File: config.mk
export PLATFORM = ihp-sg13g2
export DESIGN_NAME = id_ex_reg
export DESIGN_NICKNAME = d
export VERILOG_FILES = /design/src/rtl/id_ex_reg.sv
export SDC_FILE = /design/constraint.sdc
export NUM_CORES = 1
export LEC_CHECK = 0
export BUFFER_PORTS_ARGS = -buffer_cell sg13g2_buf_4
export CAP_MARGIN = 20
export CORE_UTILIZATION = 44
export CTS_CLUSTER_SIZE = 7
export DETAILED_ROUTE_END_ITERATION = 12
export PLACE_DENSITY = 0.74
export SLEW_MARGIN = 20
export SYNTH_ARGS = -nofsm -noshare
export SYNTH_HDL_FRONTEND = slang
export SYNTH_SLANG_ARGS = --single-unit
File: constraint.sdc
create_clock -name clk -period 1.3 [get_ports clk]
set_input_delay 0.13 -clock clk [delete_from_list [all_inputs] [get_ports clk]]
set_output_delay 0.13 -clock clk [all_outputs]
set_load 0.01 [all_outputs]
File: src/rtl/id_ex_reg.sv
// ID/EX pipeline register. Captures the ID control bundle and operands into the
// E stage, flags load-use hazards against the ID instruction and counts the bubbles
// that enter E.
module id_ex_reg #(
  parameter int unsigned DATA_W = 32,
  parameter int unsigned REG_AW = 5,
  parameter int unsigned CNT_W  = 16
) (
  input  logic              clk,
  input  logic              rst,
  input  logic              stall,
  input  logic              flush,
  input  logic              validD,
  input  logic              regwriteD,
  input  logic [2:0]        alucD,
  input  logic              alusrcD,
  input  logic              regdstD,
  input  logic              memtoregD,
  input  logic              memwriteD,
  input  logic [1:0]        extopD,
  input  logic              branchD,
  input  logic              memreadD,
  input  logic [DATA_W-1:0] rd1D,
  input  logic [DATA_W-1:0] rd2D,
  input  logic [DATA_W-1:0] immD,
  input  logic [DATA_W-1:0] pcplus4D,
  input  logic [REG_AW-1:0] rsD,
  input  logic [REG_AW-1:0] rtD,
  input  logic [REG_AW-1:0] rdD,
  output logic              regwriteE,
  output logic [2:0]        alucE,
  output logic              alusrcE,
  output logic              regdstE,
  output logic              memtoregE,
  output logic              memwriteE,
  output logic [1:0]        extopE,
  output logic              branchE,
  output logic              memreadE,
  output logic [DATA_W-1:0] rd1E,
  output logic [DATA_W-1:0] rd2E,
  output logic [DATA_W-1:0] immE,
  output logic [DATA_W-1:0] pcplus4E,
  output logic [REG_AW-1:0] rsE,
  output logic [REG_AW-1:0] rtE,
  output logic [REG_AW-1:0] rdE,
  output logic              validE,
  output logic              lu_hazard,
  output logic [CNT_W-1:0]  bubble_cnt
);

  localparam logic [CNT_W-1:0] CNT_MAX = '1;

  typedef struct packed {
    logic              regwrite;
    logic [2:0]        aluc;
    logic              alusrc;
    logic              regdst;
    logic              memtoreg;
    logic              memwrite;
    logic [1:0]        extop;
    logic              branch;
    logic              memread;
    logic [DATA_W-1:0] rd1;
    logic [DATA_W-1:0] rd2;
    logic [DATA_W-1:0] imm;
    logic [DATA_W-1:0] pcplus4;
    logic [REG_AW-1:0] rs;
    logic [REG_AW-1:0] rt;
    logic [REG_AW-1:0] rd;
  } slot_t;

  slot_t slot_d;
  slot_t slot_q;
  logic  valid_q;
  logic  bubble_in;

  // Gather the ID-stage bundle into one payload
  always_comb begin
    slot_d          = '0;
    slot_d.regwrite = regwriteD;
    slot_d.aluc     = alucD;
    slot_d.alusrc   = alusrcD;
    slot_d.regdst   = regdstD;
    slot_d.memtoreg = memtoregD;
    slot_d.memwrite = memwriteD;
    slot_d.extop    = extopD;
    slot_d.branch   = branchD;
    slot_d.memread  = memreadD;
    slot_d.rd1      = rd1D;
    slot_d.rd2      = rd2D;
    slot_d.imm      = immD;
    slot_d.pcplus4  = pcplus4D;
    slot_d.rs       = rsD;
    slot_d.rt       = rtD;
    slot_d.rd       = rdD;
  end

  // A bubble enters E on a flush, or on a load of an ID nop
  assign bubble_in = flush | (~stall & ~validD);

  // E-stage slot: rst > flush > stall > load
  always_ff @(posedge clk) begin
    if (rst) begin
      slot_q  <= '0;
      valid_q <= 1'b0;
    end else if (flush) begin
      slot_q  <= '0;
      valid_q <= 1'b0;
    end else if (!stall) begin
      slot_q  <= slot_d;
      valid_q <= validD;
    end
  end

  // Saturating count of bubbles entering E
  always_ff @(posedge clk) begin
    if (rst) begin
      bubble_cnt <= '0;
    end else if (bubble_in && (bubble_cnt != CNT_MAX)) begin
      bubble_cnt <= bubble_cnt + CNT_W'(1);
    end
  end

  assign regwriteE = slot_q.regwrite;
  assign alucE     = slot_q.aluc;
  assign alusrcE   = slot_q.alusrc;
  assign regdstE   = slot_q.regdst;
  assign memtoregE = slot_q.memtoreg;
  assign memwriteE = slot_q.memwrite;
  assign extopE    = slot_q.extop;
  assign branchE   = slot_q.branch;
  assign memreadE  = slot_q.memread;
  assign rd1E      = slot_q.rd1;
  assign rd2E      = slot_q.rd2;
  assign immE      = slot_q.imm;
  assign pcplus4E  = slot_q.pcplus4;
  assign rsE       = slot_q.rs;
  assign rtE       = slot_q.rt;
  assign rdE       = slot_q.rd;
  assign validE    = valid_q;

  // Load in E whose destination is read by the ID instruction; uses only
  // registered E state and D indices so it cannot loop through the bubble mux
  assign lu_hazard = valid_q & slot_q.memread & (slot_q.rt != '0) &
                     ((slot_q.rt == rsD) | (slot_q.rt == rtD));

endmodule

==> results.toml, run 1 <==
[timing]
hold_viol_final = 0
rsz0062_at_grt = "yes"
drv_slew = 0
clock_skew_ns = 0.00342
min_period_ns = 1.31
drv_fanout = 1
fin_ws_ns = -0.00962
fmax_mhz = 764
worst_pin_slew_ns = 0.312
relSlewSlack_pct = 87.6
setup_viol = 1
post-route-period-util_pct = 101

[die]
core_area_sq_um = 30800
taps = 0
start_util_pct = 45.1
io_pins = 333
row_count = 46
die_w_microns = 213
dieArea_sq_um = 45200
die_y_microns = 213

[final_layout]
diodes = 0
fin_cells = 1566
synthToLayoutAreaGrowth_pct = 75.7
multiInputGateArea_sq_um = 4970
drive_above_1_share_pct = 25.4
nets = 1716
utilization_pct = 79.2
fillCellCount = 1126
seq_area_sq_um = 8440

[setup_path]
path_class = "primary input to output pin"
cp.required_ns = 1.17
cp_cell_sequence = "dlygate4sd3_1 -> buf_4 -> xor2_1 -> nor3_1 -> nand3_1 -> a21oi_2 -> buf_8"
critPathArrivalTime_ns = 1.18
crit_path_end_kind = "output pin"
worst-r2r-setup-slack_ns = 0.10
reg2reg_depth = 5
reg2reg_to = "bubble_cnt[9]"
max_stage_delay_ns = 0.39
critPathMaxFanout = 2
reg2reg_from = "bubble_cnt[1]"
critPathSlowestCell = "dlygate4sd3_1"
crit_path_start_kind = "primary input"

[place]
place.gp.congestion = 0.588
dp_cells = 1343
dpl.hpwl_microns = 29400
place.port_buffers = 332
post-place-ws_ns = 0.0987

[synth]
synthTopCellsByArea = "dfrbpq_1, a21oi_1, nand2b_1, nand2_1, buf_1"
syn_inst = 804
ys_seq_elements = 172
ys_seq_area_share_pct = 60.7
yosysWarningCount = 1
synth_cell_type_count = 28
syn-mean-instance-area_sq_um = 17.3
synth_area_leader_cell = "dfrbpq_1"
yosysTopAreaCellShare_pct = 60.7
synth_area_sq_um = 13900

[cts]
clk_latency_ns = 0.37
cts_tree = "done"
path_clk_slew_ns = 0.03
cts_buffers = 49
clockBufferDepth = 3
htreeDepth = 5
cts-root-buf = "buf_8"
clock_sinks = 172

[route]
wl_metal4_microns = 2200
wl_per_cell_microns = 26.5
ant_nets = 0
vias = 8059
dr.pass1.iters = 4
drt-total-wl_microns = 41400
metal2_length_microns = 22700
wl_metal3_microns = 16500
drt_iter0_markers = 418
via_per_inst = 5.15
drc = 0
top_layer_used = "Metal5"

[worst_hold_path]
hold_path_class = "primary input to flop"
min_delay_path_depth = 4
min-delay-start = "stall"
hold_end = "rdE[4]"

[power_and_ir_drop]
total_leakage_power_uw = 0.660
p_per_area_nw_per_um2 = 579
ir_worst_vdd_uv = 11800

[grt]
grt_pass1_vias = 8453
grt_max_degree = 17
grt_pass1_wl_microns = 62400
grt_overflow = 0
grtUsageTotal_pct = 12.1
antenna_found_initial = 0

[status]
violations = "max-fanout violations, negative setup slack"
status = "complete, but fails checks"

[run]
max_cap_viol_count = 0
[how the worst max path moves through the flow]
stage / from / endpoint / cells past startpoint
after floorplan: bubble_cnt[1] / bubble_cnt[12] / 5
after global placement: flush / pcplus4E[23] / 6
after detailed placement: bubble_cnt[3] / bubble_cnt[9] / 5
after CTS: rtE[1] / lu_hazard / 5
after global routing: rtE[3] / lu_hazard / 5
final: rtD[4] / lu_hazard / 7
[where the power goes]
part	internal (uW)	switching, uW	total (uW)
Combinational	787	506	1290
Clock	3680	1730	5410
Sequential	7350	63.4	7410
Total	11800	2300	14100
[per-layer routing]
metal   track usage, %  vias to the layer above
Metal1               -                     4116
Metal2            32.0                     3707
Metal3            17.0                      234
Metal4            1.13                        2
Metal5               0                        -
[through the flow]
stage	instance area (sq um)	hold WS (ns)	TNS (ns)	power (uW)
2_1_floorplan	15100	0.245	0	7830
3_3_place_gp	20200	0.287	0	8390
3_5_place_dp	20200	0.293	0	8400
4_1_cts	24300	0.0401	0	14100
5_1_grt	24400	0.0578	-0.0460	14500
6_report	24400	0.0650	-0.00962	14100
[area by class of cell]
class	instances	area share [%]
inverter	12	0.268
multi-input combinational	563	20.4
timing repair buffer	586	33.2
tie	172	5.12
sequential	172	34.6
clock buffer	49	6.16
clock inverter	12	0.268
[worst max-delay path, delay by kind of cell]
family                 cells  cell delay (ns)
buffers and inverters      3             0.58
AND/OR/NAND/NOR            2             0.24
XOR/XNOR                   1             0.10
AO/OA/AOI/OAI              1             0.12
[Yosys cell counts]
cell      count
buf_2         1
inv_1        12
mux2_1        6
a21oi_2       1
nand2_1     160
nor3_1       10
a221oi_1      2
a21o_1        1
buf_8         1
nor3_2        1
nor2_1       15
nand3_1       6
nand4_1       6
a21oi_1     161
or2_1         1
xor2_1        6
o21ai_1       6
buf_1        53
or4_1         1
nor2b_1       7
tiehi         1
nand3b_1      1
xnor2_1       4
nand2b_1    157
buf_4         1
and2_1        4
nor4_1        7
dfrbpq_1    172
[cells by family after synthesis]
| kind of cell | synth area share (%) |
|---|---|
| muxes | 0.784 |
| DFF | 60.7 |
| other | 0.0523 |
| AOI/OAI and AO/OA | 11.3 |
| buffers and inverters | 3.58 |
| and+or+nand+nor | 22.6 |
| xor gates and xnor gates | 1.05 |
[cells in the final DEF (no fill, tap or decap), types with 2 or more instances in the layout]
master | netlist | routed
a21oi_1 | 161 | 160
a21oi_2 | 1 | 2
a221oi_1 | 2 | 2
and2_1 | 4 | 4
buf_1 | 53 | 90
buf_16 | 0 | 16
buf_2 | 1 | 6
buf_4 | 1 | 332
buf_8 | 1 | 34
dfrbpq_1 | 172 | 167
dfrbpq_2 | 0 | 5
dlygate4sd3_1 | 0 | 156
inv_1 | 12 | 24
mux2_1 | 6 | 6
nand2_1 | 160 | 160
nand2b_1 | 157 | 157
nand3_1 | 6 | 6
nand4_1 | 6 | 6
nor2_1 | 15 | 15
nor2b_1 | 7 | 7
nor3_1 | 10 | 9
nor3_2 | 1 | 2
nor4_1 | 7 | 7
o21ai_1 | 6 | 6
tiehi | 1 | 172
xnor2_1 | 4 | 4
xor2_1 | 6 | 6
[state kept, by name, indices dropped and copies added (netlist names)]
name	flops
alucE	3
alusrcE	1
branchE	1
bubble_cnt	16
extopE	2
immE	32
memreadE	1
memtoregE	1
memwriteE	1
pcplus4E	32
rd1E	32
rd2E	32
rdE	5
regdstE	1
regwriteE	1
rsE	5
rtE	5
validE	1
[repair_timing]
item,CTS,global route
gates resized for setup,5,5
endpoints found under the hold margin,158,0
setup buffers,0,5
pin swaps,0,4
hold buffers,157,0
endpoints found under the setup margin,1,2
Power figures use the tool's default switching activity.
==> inputs of run 2 (changes only) <==
==> constraint.sdc (replaced) <==
create_clock -name clk -period 1.4 [get_ports clk]
set_input_delay 0.14 -clock clk [delete_from_list [all_inputs] [get_ports clk]]
set_output_delay 0.14 -clock clk [all_outputs]
set_load 0.01 [all_outputs]
==> run 2 against run 1 <==
  * The run ends with max-fanout violations unresolved
  * Clock skew is 0.00055 ns higher
  * Wire length grew 2.2%
  * Non-clock buffer count fell by 9
  * Count of clock-buffer cells in the layout did not move
  * Clock power shrank 6.3%
  * Critical path depth fell by 2
  * Via count up 0.87%
  * Worst hold slack improved by 0.038 ns
  * Total power decreased by 6.8%
  * Sequential share of layout area is 0.091 points higher
  * Cell area shrank 0.35%
  * Critical path type is now flop to flop
  * Highest routed layer unchanged
==> results.toml, run 2 (same netlist as run 1, synthesis figures left out) <==
[power_and_ir_drop]
power_frac_seq_pct = 52.3
p_per_area_nw_per_um2 = 541
comb_power_share_pct = 9.2
p_sw_share_pct = 16.6
p_int_uw = 11000
total_leakage_power_uw = 0.666
ir_worst_vdd_uv = 11600
p_sw_uw = 2190
p_clk_share_pct = 38.5

[cts]
clk_latency_ns = 0.37
clock_sinks = 172
cts_tree = "done"
htreeDepth = 5
path_clk_slew_ns = 0.03
clockBufferDepth = 3
cts-root-buf = "buf_8"
cts_buffers = 49

[place]
dpl.hpwl_microns = 29100
place.port_buffers = 332
place.gp.congestion = 0.579
post-place-ws_ns = 0.119

[final_layout]
drive_above_1_share_pct = 25.2
nets = 1707
fillCellCount = 1127
final_common_cell = "buf_4"
diodes = 0
synthToLayoutAreaGrowth_pct = 75.1
most-common-layout-cells = "buf_4, tiehi, dfrbpq_1"

[worst_hold_path]
hold_end = "bubble_cnt[0]"
hold_path_class = "primary input to flop"
min_delay_path_depth = 4
min-delay-start = "flush"

[setup_path]
critPathBufInv = 1
critPathSlowestCell = "a21o_1"
reg2reg_to = "bubble_cnt[8]"
max_stage_delay_ns = 0.24
path_delay_family = "simple AND/OR/NAND/NOR gates"
critPathMaxFanout = 7
reg2reg_from = "bubble_cnt[3]"
cp.required_ns = 1.65
critPathArrivalTime_ns = 1.54
worst-r2r-setup-slack_ns = 0.11
reg2reg_depth = 5
crit_path_start_kind = "flop"
path_class = "flop to flop"
crit_path_end_kind = "flop"
cp_cell_sequence = "nand4_1 -> a21o_1 -> buf_1 -> nor3_1 -> mux2_1"

[timing]
hold_slack_ns = 0.103
fmax_mhz = 773
setup_tns_ns = 0
clock_skew_ns = 0.00397
relSlewSlack_pct = 87.5
post-route-period-util_pct = 92.4
drv_slew = 0
rsz0062_at_grt = "no"
fin_ws_ns = 0.107
setup_viol = 0
min_period_ns = 1.29
hold_viol_final = 0
drv_fanout = 1
worst_pin_slew_ns = 0.314

[grt]
grt_overflow = 0
grt_pass1_vias = 8412
grt_pass1_wl_microns = 62800
grtUsageTotal_pct = 12.4
grt_max_degree = 17
antenna_found_initial = 0

[die]
start_util_pct = 45.1
dieArea_sq_um = 45200
taps = 0
io_pins = 333
die_y_microns = 213
row_count = 46
core_area_sq_um = 30800
die_w_microns = 213

[route]
via_per_inst = 5.22
drt-total-wl_microns = 42300
vias = 8129
ant_nets = 0
dr.pass1.iters = 5
drc = 0
drt_iter0_markers = 410
wl_per_cell_microns = 27.2

[run]
max_cap_viol_count = 0

[status]
violations = "max-fanout violations"
status = "complete, but fails checks"
run 2: power groups by stage:
stage / clock, uW / sequential, uW / combinational (uW)
2_1_floorplan: 0 / 6950 / 323
3_3_place_gp: 0 / 6930 / 860
3_5_place_dp: 0 / 6930 / 870
4_1_cts: 5080 / 6880 / 1170
5_1_grt: 5350 / 6890 / 1290
6_report: 5070 / 6880 / 1210
run 2: per-stage QoR:
step                      instance area (sq um)  power [uW]  std cells  utilization, %
after global routing                      24300       13500       1557            79.0
after detailed placement                  20200        7800       1339            65.5
after CTS                                 24300       13100       1557            78.9
after global placement                    20200        7790       1339            65.5
after floorplan                           15100        7270        975               -
final                                     24300       13200       1557            79.0
run 2: worst max path at each step:
stage,startpoint,endpoint,slack (ns),cells after the start
2_1_floorplan,bubble_cnt[1],bubble_cnt[12],0.30,5
3_3_place_gp,flush,immE[5],0.17,6
3_5_place_dp,bubble_cnt[3],bubble_cnt[8],0.12,5
4_1_cts,rtE[1],lu_hazard,0.05,5
5_1_grt,rtE[1],lu_hazard,0.01,5
6_report,bubble_cnt[3],bubble_cnt[8],0.11,5
run 2: layout make-up:
cell class,count,area (sq um),share of cell area (%)
Timing Repair Buffer,577,8040,33.1
Inverter,12,65.3,0.269
Clock buffer,49,1500,6.19
Sequential cell,172,8430,34.7
Clock inverter,12,65.3,0.269
Multi-Input combinational cell,563,4970,20.4
Tie cell,172,1250,5.13
run 2: tightest hold or removal path, cell delays in order:
cell,delay (ns)
buf_4,0.07
o21ai_1,0.08
o21ai_1,0.11
nor2_1,0.03
run 2: routing by layer:
layer / GRT usage [%] / routed length, microns / vias to the layer above
Metal1: - / - / 4098
Metal2: 32.9 / 23400 / 3783
Metal3: 16.9 / 16500 / 246
Metal4: 1.55 / 2490 / 2
Metal5: 0 / 4 / -
run 2: what timing repair did:
action,in CTS,in global routing
gates resized for setup,0,2
hold buffers,157,0
endpoints found under the hold margin,157,0
endpoints found under the setup margin,0,1
setup buffers,0,0
==> inputs of run 3 (changes only) <==
--- a/config.mk
+++ b/config.mk
@@ -7,10 +7,10 @@
 export LEC_CHECK = 0
 export BUFFER_PORTS_ARGS = -buffer_cell sg13g2_buf_4
 export CAP_MARGIN = 20
-export CORE_UTILIZATION = 44
+export CORE_UTILIZATION = 50
 export CTS_CLUSTER_SIZE = 7
 export DETAILED_ROUTE_END_ITERATION = 12
-export PLACE_DENSITY = 0.74
+export PLACE_DENSITY = 0.9
 export SLEW_MARGIN = 20
 export SYNTH_ARGS = -nofsm -noshare
 export SYNTH_HDL_FRONTEND = slang
==> run 3 against run 2 <==
  * The run still ends with max-fanout violations unresolved
  * Sequential share of layout area about the same
  * Critical endpoint is now bubble_cnt[0]
  * Critical path type unchanged
  * Via count up 15%
  * Worst hold slack worse by 0.045 ns
  * Highest routed layer unchanged
  * Clock power up 2%
  * Sequential cell count unchanged
==> results.toml, run 3 (same netlist as run 1, synthesis figures left out) <==
[status]
status = "complete, but fails checks"
violations = "max-fanout violations"

[cts]
cts-root-buf = "buf_8"
clockBufferDepth = 3
htreeDepth = 5
clk_latency_ns = 0.37
clock_sinks = 172
cts_setup_buffers = 0
cts_buffers = 49
path_clk_slew_ns = 0.03
cts_tree = "done"

[final_layout]
final_common_cell = "buf_4"
most-common-layout-cells = "buf_4, tiehi, dfrbpq_1"
final_area_sq_um = 24300
synthToLayoutAreaGrowth_pct = 74.9
fillCellCount = 672
drive_above_1_share_pct = 24.8
diodes = 0
nets = 1706

[power_and_ir_drop]
finalPower_uw = 13400
power_frac_seq_pct = 51.6
p_int_uw = 11000
p_sw_share_pct = 17.8
p_sw_uw = 2380
comb_power_share_pct = 9.5
p_clk_share_pct = 38.9
p_per_area_nw_per_um2 = 550
ir_worst_vdd_uv = 4770
total_leakage_power_uw = 0.462

[route]
vias = 9373
drt_iter0_markers = 1022
ant_nets = 0
drt-total-wl_microns = 53700
drc = 0
wl_per_cell_microns = 34.5
via_per_inst = 6.02
dr.pass1.iters = 5

[place]
dpl_cell_area_sq_um = 20200
dpl.hpwl_microns = 29900
place.port_buffers = 332
place.gp.congestion = 0.607
post-place-ws_ns = 0.184

[timing]
min_period_ns = 1.38
setup_tns_ns = 0
drv_fanout = 1
setup_viol = 0
clock_skew_ns = 0.00520
relSlewSlack_pct = 84.9
fin_ws_ns = 0.0189
post-route-period-util_pct = 98.6
worst_pin_slew_ns = 0.379
fmax_mhz = 724
hold_viol_final = 0
drv_slew = 0
rsz0062_at_grt = "yes"

[die]
die_w_microns = 202
taps = 0
io_pins = 333
row_count = 43
die_y_microns = 202
start_util_pct = 51.5
dieArea_sq_um = 40700
core_area_sq_um = 27000

[setup_path]
startpoint = "bubble_cnt[9]"
critPathMaxFanout = 7
crit_path_start_kind = "flop"
path_class = "flop to flop"
reg2reg_from = "bubble_cnt[9]"
cp.required_ns = 1.62
critPathArrivalTime_ns = 1.60
cp-endpoint = "bubble_cnt[0]"
reg2reg_to = "bubble_cnt[0]"
reg2reg_depth = 4
worst-r2r-setup-slack_ns = 0.02
crit_path_end_kind = "flop"

[worst_hold_path]
hold_path_class = "primary input to flop"
min-delay-start = "stall"

[grt]
grtUsageTotal_pct = 17.3
grt_pass1_wl_microns = 77200
grt_overflow = 0
antenna_found_initial = 0
grt_pass1_vias = 9020
grt_max_degree = 17

[run]
max_cap_viol_count = 0
-- run 3: cell types whose count changed in the layout (fill, tap and decap cells not counted) --
| cell | previous run | this run |
|---|---|---|
| buf_2 | 7 | 0 |
| buf_1 | 80 | 86 |
| dfrbpq_1 | 171 | 170 |
| dfrbpq_2 | 1 | 2 |
| nor3_1 | 9 | 10 |
| nor3_2 | 2 | 1 |
-- run 3: critical path, stage by stage, from the launching register on --
cell,delay [ns]
dfrbpq_1,0.26
nand4_1,0.28
nor4_1,0.38
o21ai_1,0.16
nor2_1,0.14
-- run 3: power by group through the flow --
stage,Combinational (uW),Sequential (uW),Clock (uW)
final,1270,6890,5190
after global routing,1340,6900,5410
after CTS,1170,6880,5030
after detailed placement,869,6940,0
after global placement,849,6930,0
after floorplan,323,6950,0
-- run 3: worst min-delay path by stage --
stage / end / slack [ns] / cells past startpoint
2_1_floorplan: alucE[0] / 0.25 / 2
3_3_place_gp: bubble_cnt[0] / 0.29 / 2
3_5_place_dp: bubble_cnt[0] / 0.29 / 2
4_1_cts: alucE[2] / 0.04 / 3
5_1_grt: alucE[2] / 0.04 / 3
6_report: alucE[2] / 0.06 / 3
-- run 3: routing by layer --
layer	part of all wire, %	wire, microns	up-vias	GRT usage, %
Metal2	53	28600	4558	48.8
Metal1	-	-	4106	-
Metal4	13	6950	14	4.50
Metal5	0.15	78	-	0
Metal3	34	18200	695	19.9
-- run 3: through the flow --
step / utilization, % / hold slack (ns) / cells
floorplan: - / 0.255 / 975
global placement: 74.7 / 0.287 / 1338
detailed placement: 74.7 / 0.288 / 1338
CTS: 90.0 / 0.0430 / 1556
global route: 90.0 / 0.0438 / 1556
finish: 90.0 / 0.0578 / 1556
-- run 3: layout make-up --
cell class / instances / area (sq um) / area share (%)
Clock buffer: 49 / 1500 / 6.19
Clock inverter: 12 / 65.3 / 0.269
Inverter: 12 / 65.3 / 0.269
Multi-Input combinational cell: 563 / 4960 / 20.4
Sequential cell: 172 / 8430 / 34.7
Tie cell: 172 / 1250 / 5.14
Timing Repair Buffer: 576 / 8020 / 33.0
-- run 3: repair_timing --
action	in CTS	in global routing
setup endpoints to repair	0	2
hold buffers	157	0
hold endpoints to repair	159	0
gates resized for setup	0	2
